$ cat src/rtl/car_motion_ctrl.sv
// car_motion_ctrl
// Velocity-based car motion controller for the framebuffer car renderer.
// Held direction buttons accelerate each axis. Speed saturates at MAX_SPEED,
// and an idle axis decays toward zero by FRICTION. Motion advances once every
// FRAME_DIV frame ticks. Screen edges clamp, wrap or bounce, selected by EDGE_MODE.
//
// Ports
//   clk          system clock (clk_sys)
//   rst_n        synchronous active-low reset
//   frame_tick   one-cycle pulse per frame
//   up_held, down_held, left_held, right_held   debounced button levels
//   center_reset recentre request: zeroes position, velocity and the divider
//   dx, dy       signed displacement of the car centre from the screen centre
//   vx, vy       signed velocity, in px per move tick
//   hit_x, hit_y one-cycle pulse when that axis met a boundary on a move tick
//   moving       high while either velocity is nonzero
module car_motion_ctrl #(
  parameter int W         = 320,
  parameter int H         = 240,
  parameter int WB        = 88,
  parameter int HB        = 44,
  parameter int POS_W     = 12,
  parameter int FRAME_DIV = 2,
  parameter int ACCEL     = 1,
  parameter int MAX_SPEED = 4,
  parameter int FRICTION  = 1,
  parameter int EDGE_MODE = 0
) (
  input  logic                    clk,
  input  logic                    rst_n,
  input  logic                    frame_tick,
  input  logic                    up_held,
  input  logic                    down_held,
  input  logic                    left_held,
  input  logic                    right_held,
  input  logic                    center_reset,
  output logic signed [POS_W-1:0] dx,
  output logic signed [POS_W-1:0] dy,
  output logic signed [POS_W-1:0] vx,
  output logic signed [POS_W-1:0] vy,
  output logic                    hit_x,
  output logic                    hit_y,
  output logic                    moving
);

  localparam int DX_MAX = W / 2 - WB / 2;
  localparam int DY_MAX = H / 2 - HB / 2;
  localparam int SPAN_X = 2 * DX_MAX + 1;
  localparam int SPAN_Y = 2 * DY_MAX + 1;
  // The divider keeps at least one bit, even when every frame is a move tick.
  localparam int CNT_W  = (FRAME_DIV > 1) ? $clog2(FRAME_DIV) : 1;

  typedef struct packed {
    logic signed [POS_W-1:0] p;
    logic signed [POS_W-1:0] v;
    logic                    hit;
  } axis_t;

  // One axis update. Arithmetic runs one bit wider than the outputs, so
  // p + v never wraps before the bound check sees it.
  function automatic axis_t axis_step(
    input logic signed [POS_W-1:0] p,
    input logic signed [POS_W-1:0] v,
    input logic                    pos_btn,
    input logic                    neg_btn,
    input logic signed [POS_W:0]   bnd,
    input logic signed [POS_W:0]   span
  );
    logic signed [POS_W:0] acc, fr, ms, ve, vn, pn, pw, nv;
    axis_t r;
    acc = (POS_W+1)'(ACCEL);
    fr  = (POS_W+1)'(FRICTION);
    ms  = (POS_W+1)'(MAX_SPEED);
    ve  = {v[POS_W-1], v};
    if (pos_btn && !neg_btn) begin
      vn = ve + acc;
      if (vn > ms) vn = ms;
    end else if (neg_btn && !pos_btn) begin
      vn = ve - acc;
      if (vn < -ms) vn = -ms;
    end else if (ve > fr) begin
      vn = ve - fr;
    end else if (ve < -fr) begin
      vn = ve + fr;
    end else begin
      vn = '0;
    end
    pn    = {p[POS_W-1], p} + vn;
    pw    = pn;
    nv    = -vn;
    r.p   = pn[POS_W-1:0];
    r.v   = vn[POS_W-1:0];
    r.hit = 1'b0;
    if (pn > bnd || pn < -bnd) begin
      r.hit = 1'b1;
      case (EDGE_MODE)
        1: begin
          pw  = (pn > bnd) ? (pn - span) : (pn + span);
          r.p = pw[POS_W-1:0];
        end
        2: begin
          pw  = (pn > bnd) ? bnd : -bnd;
          r.p = pw[POS_W-1:0];
          r.v = nv[POS_W-1:0];
        end
        default: begin
          pw  = (pn > bnd) ? bnd : -bnd;
          r.p = pw[POS_W-1:0];
          r.v = '0;
        end
      endcase
    end
    return r;
  endfunction

  logic signed [POS_W-1:0] dx_q, dx_d, dy_q, dy_d, vx_q, vx_d, vy_q, vy_d;
  logic                    hit_x_q, hit_x_d, hit_y_q, hit_y_d;
  logic [CNT_W-1:0]        cnt_q, cnt_d;
  logic                    move_tick;
  axis_t                   ax_x, ax_y;

  assign move_tick = frame_tick && (cnt_q == CNT_W'(FRAME_DIV - 1));

  // Right and down are the positive directions.
  assign ax_x = axis_step(dx_q, vx_q, right_held, left_held,
                          (POS_W+1)'(DX_MAX), (POS_W+1)'(SPAN_X));
  assign ax_y = axis_step(dy_q, vy_q, down_held, up_held,
                          (POS_W+1)'(DY_MAX), (POS_W+1)'(SPAN_Y));

  always_comb begin
    cnt_d   = cnt_q;
    dx_d    = dx_q;
    dy_d    = dy_q;
    vx_d    = vx_q;
    vy_d    = vy_q;
    hit_x_d = 1'b0;
    hit_y_d = 1'b0;
    if (center_reset) begin
      cnt_d = '0;
      dx_d  = '0;
      dy_d  = '0;
      vx_d  = '0;
      vy_d  = '0;
    end else if (frame_tick) begin
      if (move_tick) begin
        cnt_d   = '0;
        dx_d    = ax_x.p;
        vx_d    = ax_x.v;
        hit_x_d = ax_x.hit;
        dy_d    = ax_y.p;
        vy_d    = ax_y.v;
        hit_y_d = ax_y.hit;
      end else begin
        cnt_d = cnt_q + CNT_W'(1);
      end
    end
  end

  always_ff @(posedge clk) begin
    if (!rst_n) begin
      cnt_q   <= '0;
      dx_q    <= '0;
      dy_q    <= '0;
      vx_q    <= '0;
      vy_q    <= '0;
      hit_x_q <= 1'b0;
      hit_y_q <= 1'b0;
    end else begin
      cnt_q   <= cnt_d;
      dx_q    <= dx_d;
      dy_q    <= dy_d;
      vx_q    <= vx_d;
      vy_q    <= vy_d;
      hit_x_q <= hit_x_d;
      hit_y_q <= hit_y_d;
    end
  end

  assign dx     = dx_q;
  assign dy     = dy_q;
  assign vx     = vx_q;
  assign vy     = vy_q;
  assign hit_x  = hit_x_q;
  assign hit_y  = hit_y_q;
  assign moving = (|vx_q) || (|vy_q);

endmodule
$ cat config.mk
export PLATFORM = asap7
export DESIGN_NAME = car_motion_ctrl
export DESIGN_NICKNAME = d
export VERILOG_FILES = /design/src/rtl/car_motion_ctrl.sv
export SDC_FILE = /design/constraint.sdc
export NUM_CORES = 1
export LEC_CHECK = 0
export BUFFER_PORTS_ARGS = -buffer_cell BUFx3_ASAP7_75t_R
export CAP_MARGIN = 40
export CORE_MARGIN = 0.75
export CORE_UTILIZATION = 55
export CORNER = TC
export DETAILED_ROUTE_END_ITERATION = 8
export HOLD_SLACK_MARGIN = 10.0
export PLACE_DENSITY_LB_ADDON = 0.12
export SLEW_MARGIN = 20
export SYNTH_ARGS = -nofsm -noshare
export SYNTH_HDL_FRONTEND = slang
export SYNTH_SLANG_ARGS = --single-unit
$ cat constraint.sdc
# times in ps, capacitances in fF
create_clock -name clk -period 1905 [get_ports clk]
set_clock_uncertainty 20 [all_clocks]
set_input_delay 95.25 -clock clk [delete_from_list [all_inputs] [get_ports clk]]
set_output_delay 95.25 -clock clk [all_outputs]
set_load 2 [all_outputs]
; After elaboration in Yosys (flattened, before gate mapping)
; Index checks and enable logic that the tools add are counted.
[totals]
reg_bits = 51
latch_bits = 0
ram_bits = 0
rom_bits = 0
inputBits = 8
output_inout_bits = 51
word_cells = 63
n_memories = 0
[classes]
add_sub_neg = 7
multipliers = 0
div = 0
n_lt_le_gt_ge = 12
n_eq_ne = 0
n_shift = 0
muxes = 17
bitwise_logic = 3
n_reduce_logical = 17
[op_table]
columns = op, count
row1 = $mux 13, 12
row2 = $mux 25, 2
row3 = $add 12x2->13 const B, 2
row4 = $add 13x13->13, 2
row5 = $gt 13x4->1 const B, 2
row6 = $gt 13x8->1 const B, 2
row7 = $lt 13x3->1 const B, 2
row8 = $lt 13x8->1 const B, 2
row9 = $sub 12x2->13 const B, 2
row10 = $gt 12x2->1 const B, 2
row11 = $lt 12x1->1 const B, 2
row12 = $mux 12, 2
row13 = $reduce_or 12->1, 2
row14 = $logic_and 1x1->1, 5
row15 = $logic_not 1->1, 4
row16 = $reduce_or 4->1, 1
row17 = $logic_or 1x1->1, 3
row18 = $not 1->1, 3
row19 = $reduce_and 2->1, 1
row20 = $reduce_or 2->1, 1
row21 = $add 1x1->1 const B, 1
row22 = $mux 1, 1

; Depth between registers and ports, before layout
; Gate-level depths: netlist of run 1.
[depth]
ltp_word = 9
depth_mapped = 21
depth_no_buf = 17

; Worst setup path after synthesis of run 1
; OpenSTA, ideal clock, no wires.
[synth_path]
kind = register to register
startpoint = reg vx_q[6], in the netlist vx[6]
endpoint = reg vx_q[11], in the netlist vx[11]
setup_ps = 20.5
arrival_time_ps = 648.0
t_required_ps = 1864.5
slack_ps = 1216.5
stages_incl_launch_ff = 19
path_buffers = 3
synth_period_minus_slack_ps = 688.5
cell_sequence = DFFHQNx1 -> AND4x1 -> BUFx6f -> AND4x1 -> OAI21x1 -> AO21x2 -> BUFx6f -> AOI221x1 -> OR4x1 -> OA21x2 -> OAI21x1 -> OA21x2 -> OA21x2 -> FAx1 -> OR5x1 -> OR3x2 -> NAND2x2 -> BUFx6f -> AO32x2
[synth_between]
elab_chain_len = 9
elab_cells_between_ends = 17
cone_classes = add/sub: 3 / order compare: 6 / mux: 7 / reduce/logical: 1
[synth_rtl]
columns = item, line
row1 = "start, declared", 116  ; logic signed [POS_W-1:0] dx_q, dx_d, dy_q, dy_d, vx_q, vx_d, vy_q, vy_d;
row2 = "start signal, assigned", 172  ; vx_q <= vx_d;
row3 = $sub 12x2->13 (tied with other cells), "79, 82"
row4 = $lt 13x3->1 / $mux 13 (equally long branches), "80, 83"
row5 = "$mux 13, on equally long branches", "80, 81"
row6 = $mux 13, 78  ; end else if (neg_btn && !pos_btn) begin
row7 = $mux 13 (*), 75  ; if (pos_btn && !neg_btn) begin
row8 = $add 13x13->13, 88  ; pn = {p[POS_W-1], p} + vn;
row9 = $gt 13x8->1 / $lt 13x8->1 (equally long branches), 94  ; if (pn > bnd || pn < -bnd) begin
row10 = $logic_or 1x1->1, 94
row11 = $mux 25 (*), 94
; Every way passes the cells marked *; elsewhere a longest branch is shown, timed or not.
; A chain may end at the register's enable or synchronous reset.

; Worst setup path after layout of run 1
[layout_path]
startpoint = reg vy_q[1], in the netlist vy[1]
endpoint = reg vy_q[8], in the netlist vy[8]
[layout_between]
elab_chain_len = 9
elab_cells_between_ends = 17
cone_classes = add/sub: 3 / order compare: 6 / mux: 7 / reduce/logical: 1
[layout_rtl]
columns = item, line
row1 = "start, declared", 116
row2 = "start signal, assigned", 173  ; vy_q <= vy_d;
row3 = $sub 12x2->13 (tied with other cells), "79, 82"
row4 = $lt 13x3->1 / $mux 13 (equally long branches), "80, 83"
row5 = "$mux 13, on equally long branches", "80, 81"
row6 = $mux 13, 78
row7 = $mux 13 (*), 75
row8 = $add 13x13->13, 88
row9 = $gt 13x8->1 / $lt 13x8->1 (equally long branches), 94
row10 = $logic_or 1x1->1, 94
row11 = $mux 25 (*), 94
; Marked as above.

==> results of run 1 <==
## power groups by stage
stage | Clock [mW] | Combinational, mW | Sequential, mW
2_1_floorplan | 0 | 0.0180 | 0.0282
3_3_place_gp | 0 | 0.0199 | 0.0283
3_5_place_dp | 0 | 0.0201 | 0.0283
4_1_cts | 0.0151 | 0.0202 | 0.0272
5_1_grt | 0.0159 | 0.0211 | 0.0272
6_report | 0.0150 | 0.0203 | 0.0272
## cell usage in the layout, fill, tap and decap left out, types with 6 or more instances in the layout
cell type | synthesis | layout
AND3x1 | 40 | 40
AOI22x1 | 7 | 7
BUFx3 | 11 | 58
AO22x1 | 7 | 7
AO31x2 | 7 | 7
XNOR2x2 | 35 | 35
AO221x1 | 14 | 14
AO211x2 | 6 | 6
OAI21x1 | 22 | 22
AO21x1 | 41 | 41
AOI211x1 | 9 | 9
OAI22x1 | 14 | 14
OR2x2 | 24 | 24
AOI21x1 | 21 | 21
OA31x2 | 8 | 8
OA211x2 | 19 | 19
OA21x2 | 31 | 31
OR3x1 | 26 | 26
OR4x1 | 20 | 20
AOI221x1 | 9 | 9
INVx1 | 69 | 69
DFFHQNx1 | 43 | 43
AO32x1 | 10 | 10
AO32x2 | 10 | 10
AND4x1 | 15 | 15
NAND2x1 | 33 | 33
NOR2x1 | 14 | 14
NAND3x1 | 12 | 12
OR5x1 | 6 | 6
AND2x2 | 32 | 32
## layer usage
| layer | GRT usage | up-vias | wire length (microns) |
|---|---|---|---|
| M2 | 0.309 | 3844 | 785 |
| M5 | 0.0172 | 2 | 30 |
| M7 | 0 | - | 0 |
| M3 | 0.222 | 468 | 877 |
| M6 | 0 | 0 | 0 |
| M4 | 0.0247 | 53 | 211 |
| M1 | - | 2618 | - |
## kinds of logic (layout without fill, tap and decap cells)
logic type / after synthesis / count (layout) / share of synthesized area
xor gates and xnor gates: 43 / 43 / 0.0816
and+or+nand+nor: 240 / 240 / 0.281
adders and majority gates: 8 / 8 / 0.0158
buffers and inverters: 121 / 135 / 0.0970
DFF: 43 / 43 / 0.147
AOI/OAI and AO/OA: 245 / 245 / 0.378
## final timing paths
path / to / slack [ps] / cells after the start
max: vy[8] / 1088 / 16
min: cnt_q / 40 / 2
max reg2reg: vy[8] / 1088 / 16
min reg2reg: vy[9] / 51 / 1
## critical path: stages, from the launching register on
cell      delay, ps
DFFHQNx1        102
AND4x1           71
AO31x2           60
AOI221x1         38
NAND3x1          46
AO221x1          42
OA211x2          37
OA211x2          43
OAI21x1          11
AO22x1           35
FAx1            106
INVx1            21
OA211x2          29
OA211x2          30
AND4x2           42
NOR2x2           35
OAI22x1          25
## layout make-up
type,instances,area (sq um),area share
Multi-Input combinational cell,536,64.3,0.728
Clock buffer,6,0.583,0.00661
Inverter,70,3.08,0.0349
Clock inverter,1,0.0729,0.000826
Timing Repair Buffer,58,5.07,0.0575
Sequential cell,43,12.5,0.142
Tap cell,90,2.62,0.0297
## per-stage QoR
| step | cells | cell area (sq um) | total power [mW] | setup slack, ps | util |
|---|---|---|---|---|---|
| finish | 804 | 88.3 | 0.0625 | 1088 | 0.585 |
| global placement | 797 | 87.6 | 0.0483 | 1120 | 0.581 |
| global route | 804 | 88.3 | 0.0643 | 1062 | 0.585 |
| CTS | 804 | 88.3 | 0.0624 | 1097 | 0.585 |
| floorplan | 700 | 85.1 | 0.0462 | 1217 | - |
| detailed placement | 797 | 87.6 | 0.0485 | 1102 | 0.581 |
## sequential cells by signal, indices dropped and copies added (netlist names)
register	cells
cnt_q	1
dx	8
dy	8
hit_x	1
hit_y	1
vx	12
vy	12
==> impl_metrics.py, run 1 <==
metrics = {
    "status": {
        "status": "complete, no violations",
    },
    "logic_synthesis": {
        "ys_top_cells_by_count": "INVx1, DFFHQNx1, AO21x1",
        "seq_area_frac_synth": 0.147,
        "syn-instance-count": 700,
        "syn-num-nets": 712,
        "synth_top_area_share": 0.147,
        "yosysMostFrequentCell": "INVx1",
        "ys_top_cells_by_area": "DFFHQNx1, XNOR2x2, AO21x1, AND3x1, OA21x2",
        "synth.distinct_cells": 55,
        "syn_area_per_cell_sq_um": 0.122,
        "yosysTopAreaCell": "DFFHQNx1",
        "synth_flop_cell": "DFFHQNx1",
        "ys_warn_count": 1,
        "ys_ff_latch": 43,
        "syn_area_sq_um": 85.1,
        "synthArstFlopShare": 0,
    },
    "cells_and_area": {
        "drive_gt1_frac": 0.373,
        "fillers": 840,
        "diodes": 0,
        "nets": 726,
        "syn_to_final_growth_pct": 3.74,
    },
    "sta": {
        "setup_violations": 0,
        "finalCriticalPeriod_ps": 817,
        "worst_slew_pin_slew_ps": 155,
        "hold_violations": 0,
        "slew_headroom": 0.516,
        "fin_tns_setup_ps": 0,
        "max_freq_mhz": 1220,
        "hold_ws_ps": 39.7,
        "slew_viol_final": 0,
        "rsz0062_at_grt": "no",
        "fin_crit_sh": 0.429,
    },
    "hold_path": {
        "hold_path_startpoint": "frame_tick",
        "hp-class": "in2reg",
    },
    "global_route": {
        "grt_max_degree": 25,
        "grt_util_all_layers": 0.118,
        "grt_pass1_wl_microns": 2970,
        "grt-ovfl-total": 0,
        "grt_pass1_vias": 5969,
    },
    "detailed_routing": {
        "wl_microns": 1910,
        "drc": 0,
        "drtIter0Drc": 167,
        "post_drt_wl_per_cell_microns": 2.37,
        "dr_total_vias": 6985,
        "via_per_inst": 8.69,
        "antenna_left": 0,
        "first_pass_iters": 4,
    },
    "setup_path": {
        "cp_data_required_time_ps": 1933,
        "worstSetupPathType": "reg2reg",
        "cp.arrival_ps": 845,
        "timing.rr.start": "vy[1]",
        "critPathLaunchType": "flip-flop",
        "endpoint_kind": "flip-flop",
        "worst-path-max-fanout": 17,
        "cp-startpoint": "vy[1]",
    },
    "placed_design": {
        "port_buffers": 58,
        "hpwl_microns": 1500,
        "gp_congestion": 0.619,
    },
    "floorplan": {
        "die_y_microns": 13.9,
        "ios": 59,
        "rows": 45,
        "dieArea_sq_um": 194,
        "die_w_microns": 13.9,
        "coreArea_sq_um": 151,
        "start_util": 0.564,
    },
    "pwr": {
        "p_int_mw": 0.0410,
        "leakage_nw": 86.6,
        "p_sw_mw": 0.0215,
        "cellPowerDensity_nw_per_um2": 709,
        "ir_drop_mv": 0.287,
        "p_sw_frac": 0.344,
        "power_frac_comb": 0.325,
        "clkPwrFrac": 0.240,
        "seq_power_share": 0.435,
    },
    "run": {
        "drv_cap": 0,
    },
    "clock_network": {
        "clockBufferDepth": 2,
        "cts_resized": 0,
        "clk_latency_ps": 60,
        "clkTransAtPathRegs_ps": 27,
        "root_buffer": "BUFx4",
        "cts.hold.buffers_added": 0,
        "cts_buffers": 5,
        "cts_tree": "built",
        "clock-sinks": 43,
        "cts_setup_buffers": 0,
        "h-tree-depth": 2,
    },
}
Note: power is estimated with default switching activity, not from simulation.
==> inputs of run 2 (changes only) <==
clock period = 840 ps   (was 1905 ps; I/O delays follow)
==> impl_metrics.py, run 2 (synthesized netlist as in run 1, its figures left out) <==
metrics = {
    "cells_and_area": {
        "drive_gt1_frac": 0.383,
        "final_cell_mix": "INVx1, BUFx3, DFFHQNx1, AO21x1, AND3x1",
        "final_core_utilization": 0.592,
        "syn_to_final_growth_pct": 5.02,
        "nets": 737,
        "final_common_cell": "INVx1",
        "fillers": 814,
        "diodes": 0,
    },
    "detailed_routing": {
        "antenna_left": 0,
        "drc": 0,
        "via_per_inst": 8.60,
        "wl_microns": 1920,
        "dr_total_vias": 7021,
        "drtIter0Drc": 161,
        "post_drt_wl_per_cell_microns": 2.35,
        "first_pass_iters": 4,
    },
    "clock_network": {
        "clk_latency_ps": 61,
        "cts_buffers": 5,
        "clkTransAtPathRegs_ps": 29,
        "root_buffer": "BUFx4",
        "cts_resized": 0,
        "h-tree-depth": 2,
        "cts_tree": "built",
        "clock-sinks": 43,
        "clockBufferDepth": 2,
    },
    "setup_path": {
        "cp-startpoint": "vy[3]",
        "critPathLaunchType": "flip-flop",
        "worstSetupPathType": "reg2reg",
        "cp.arrival_ps": 826,
        "worst-path-max-fanout": 17,
        "endpoint_kind": "flip-flop",
        "cp_data_required_time_ps": 868,
        "timing.rr.start": "vy[3]",
    },
    "sta": {
        "setup_violations": 0,
        "slew_viol_final": 0,
        "hold_violations": 0,
        "max_freq_mhz": 1250,
        "slew_headroom": 0.501,
        "fin_crit_sh": 0.949,
        "worst_slew_pin_slew_ps": 160,
        "finalCriticalPeriod_ps": 797,
        "fin_tns_setup_ps": 0,
        "rsz0062_at_grt": "no",
    },
    "pwr": {
        "leakage_nw": 88.8,
        "cellPowerDensity_nw_per_um2": 1620,
        "ir_drop_mv": 0.604,
    },
    "floorplan": {
        "ios": 59,
        "coreArea_sq_um": 151,
        "start_util": 0.564,
        "die_w_microns": 13.9,
        "dieArea_sq_um": 194,
        "die_y_microns": 13.9,
        "rows": 45,
    },
    "hold_path": {
        "hp-class": "in2reg",
        "hold_path_startpoint": "frame_tick",
    },
    "global_route": {
        "grt_pass1_vias": 6127,
        "grt-ovfl-total": 0,
        "grt_max_degree": 25,
        "grt_pass1_wl_microns": 2990,
        "grt_util_all_layers": 0.119,
    },
    "placed_design": {
        "gp_congestion": 0.624,
        "hpwl_microns": 1530,
        "port_buffers": 58,
    },
    "run": {
        "drv_cap": 0,
    },
    "status": {
        "status": "complete, no violations",
    },
}
-- run 2: final timing paths --
check           to  slack, ps  cells after the start
max reg2reg  vy[1]         43                     16
min          cnt_q         25                      4
min reg2reg  vy[2]         47                      1
max          vy[1]         43                     16
-- run 2: per-stage QoR --
stage | instance area (sq um) | hold slack, ps | worst slack [ps] | std cells | total power [mW]
after floorplan | 85.1 | 32.7 | 151 | 700 | 0.105
after global placement | 88.4 | 45.8 | 58.4 | 806 | 0.109
after detailed placement | 88.4 | 45.5 | 54.2 | 806 | 0.110
after CTS | 89.4 | 23.0 | 54.1 | 816 | 0.145
after global routing | 89.4 | 23.1 | 23.9 | 816 | 0.149
final | 89.4 | 24.9 | 42.6 | 816 | 0.145
-- run 2: metal layers --
layer,routed length [microns],GRT usage,vias up
M3,893,0.224,474
M4,216,0.0290,55
M6,0,0,0
M5,38,0.0207,0
M1,-,-,2642
M7,0,0,-
M2,767,0.301,3850
-- run 2: power by group --
group	switching, mW	internal, mW
clock	0.0206	0.0163
combinational	0.0266	0.0197
sequential	0.000740	0.0608
total	0.0479	0.0969
-- run 2: worst max-delay path, cell delays in order (launching register included) --
cell and delay [ps]:
DFFHQNx1 91, AND4x1 63, AO31x2 59, AOI221x1 37, NAND3x1 44, AO221x1 42
OA211x2 38, OA211x2 44, OAI21x1 12, AO22x1 35, FAx1 108, INVx1 21
OA211x2 29, OA211x2 29, AND4x2 42, NOR2x2 33, OAI22x1 24
-- run 2: layout make-up --
type,instances,area (sq um),share of cell area
Clock buffer,8,0.816,0.00914
Inverter,70,3.08,0.0344
Multi-Input combinational cell,536,64.3,0.720
Sequential cell,43,12.5,0.140
Tap cell,90,2.62,0.0294
Timing Repair Buffer,69,6.01,0.0672
-- run 2: what timing repair did --
item	4_1_cts	5_1_grt
endpoints found under the hold margin	1	0
setup buffers	0	0
hold buffers	2	0
==> inputs of run 3 (changes only) <==
clock period = 650 ps   (was 840 ps; I/O delays follow)
==> impl_metrics.py, run 3 (synthesized netlist as in run 1, its figures left out) <==
metrics = {
    "detailed_routing": {
        "first_pass_iters": 5,
        "drc": 0,
        "post_drt_wl_per_cell_microns": 2.20,
        "drtIter0Drc": 194,
        "via_per_inst": 7.95,
        "dr_wl_m4_microns": 297,
        "dr.max_layer_used": "M5",
        "drt-m2-wl_microns": 789,
        "wl_microns": 2140,
        "wl_m3_microns": 1020,
        "antenna_left": 0,
        "dr_total_vias": 7708,
    },
    "cells_and_area": {
        "final_core_utilization": 0.690,
        "register_area_sq_um": 12.5,
        "drive_gt1_frac": 0.506,
        "fillers": 823,
        "diodes": 0,
        "final_common_cell": "BUFx3",
        "syn_to_final_growth_pct": 22.4,
        "final_cell_mix": "BUFx3, INVx1, DFFHQNx1, AO21x1, AND3x1",
        "nets": 891,
        "multi_input_area_sq_um": 65.2,
    },
    "setup_path": {
        "endpoint_kind": "flip-flop",
        "cp.arrival_ps": 689,
        "critPathLaunchType": "flip-flop",
        "cp_data_required_time_ps": 675,
        "worstSetupPathType": "reg2reg",
        "worst-path-max-fanout": 7,
    },
    "global_route": {
        "grt_max_degree": 17,
        "grt_util_all_layers": 0.132,
        "grt_pass1_vias": 6852,
        "grt_pass1_wl_microns": 3310,
        "grt-ovfl-total": 0,
    },
    "placed_design": {
        "gp_congestion": 0.623,
        "hpwl_microns": 1740,
        "dp_slack_ps": -18.1,
        "port_buffers": 58,
    },
    "floorplan": {
        "dieArea_sq_um": 194,
        "die_y_microns": 13.9,
        "rows": 45,
        "coreArea_sq_um": 151,
        "ios": 59,
        "die_w_microns": 13.9,
        "start_util": 0.564,
    },
    "clock_network": {
        "root_buffer": "BUFx4",
        "h-tree-depth": 2,
        "clockBufferDepth": 2,
        "clock-sinks": 43,
        "clkTransAtPathRegs_ps": 26,
        "cts_tree": "built",
        "cts_buffers": 5,
        "clk_latency_ps": 59,
    },
    "sta": {
        "setup_violations": 34,
        "finalCriticalPeriod_ps": 664,
        "slew_viol_final": 0,
        "slew_headroom": 0.600,
        "timing.final.ws_setup_ps": -14.4,
        "hold_ws_ps": 16.0,
        "rsz0062_at_grt": "yes",
        "hold_violations": 0,
        "fin_crit_sh": 1.02,
        "fin_tns_setup_ps": -309,
        "worst_slew_pin_slew_ps": 128,
        "max_freq_mhz": 1510,
    },
    "pwr": {
        "cellPowerDensity_nw_per_um2": 1930,
        "power_mw": 0.200,
        "leakage_nw": 120,
        "ir_drop_mv": 0.722,
    },
    "hold_path": {
        "hp-class": "in2reg",
    },
    "run": {
        "drv_cap": 0,
    },
    "status": {
        "status": "complete, but fails checks",
        "violations": "setup timing",
    },
}
run 3: critical path, cell delays in order, from the launching register on:
cell and delay, ps:
DFFHQNx1 57, OR5x1 66, OR3x2 52, AOI22x1 23
AND3x2 36, FAx1 33, AO32x1 41, AO33x2 41
OA222x2 38, OA22x2 29, OR4x1 40, XOR2x2 37
OA211x2 33, AND4x2 48, NOR2x2 31, OAI22x1 20
run 3: layer usage:
metal	global-route usage	up-vias
M6	0	0
M4	0.0422	50
M7	0	-
M1	-	2950
M3	0.260	546
M2	0.322	4162
M5	0.0162	0
run 3: path summary, 6_finish.rpt:
path | startpoint | to | slack [ps] | cells after the start
min | frame_tick | cnt_q | 16 | 4
max reg2reg | vy[10] | vy[4] | -14 | 15
min reg2reg | vy[11] | vy[11] | 43 | 1
max | vy[10] | vy[4] | -14 | 15
run 3: power by group:
part	switching (mW)	leakage, nW	internal (mW)	total (mW)
Clock	0.0258	1.04	0.0234	0.0491
Sequential	0.000923	9.42	0.0786	0.0796
Combinational	0.0377	109	0.0340	0.0718
Total	0.0643	120	0.136	0.200
run 3: metrics by stage:
stage | cells | instance area [sq um]
6_report | 970 | 104
5_1_grt | 970 | 104
4_1_cts | 961 | 103
3_5_place_dp | 942 | 101
3_3_place_gp | 942 | 101
2_1_floorplan | 700 | 85.2
run 3: repair_timing:
| action | in CTS | in global routing |
|---|---|---|
| setup endpoints to repair | 30 | 36 |
| hold buffers | 2 | 0 |
| setup buffers | 7 | 9 |
| pin swaps | 12 | 11 |
| cloned | 2 | 0 |
| resized for setup | 9 | 5 |
| endpoints found under the hold margin | 3 | 0 |
run 3: cell type report:
type / instances / share of cell area
clock buffers: 8 / 0.00826
flip-flops and latches: 43 / 0.120
repair buffers: 221 / 0.190
multi-input cells: 538 / 0.626
inverters: 70 / 0.0297
well taps: 90 / 0.0252
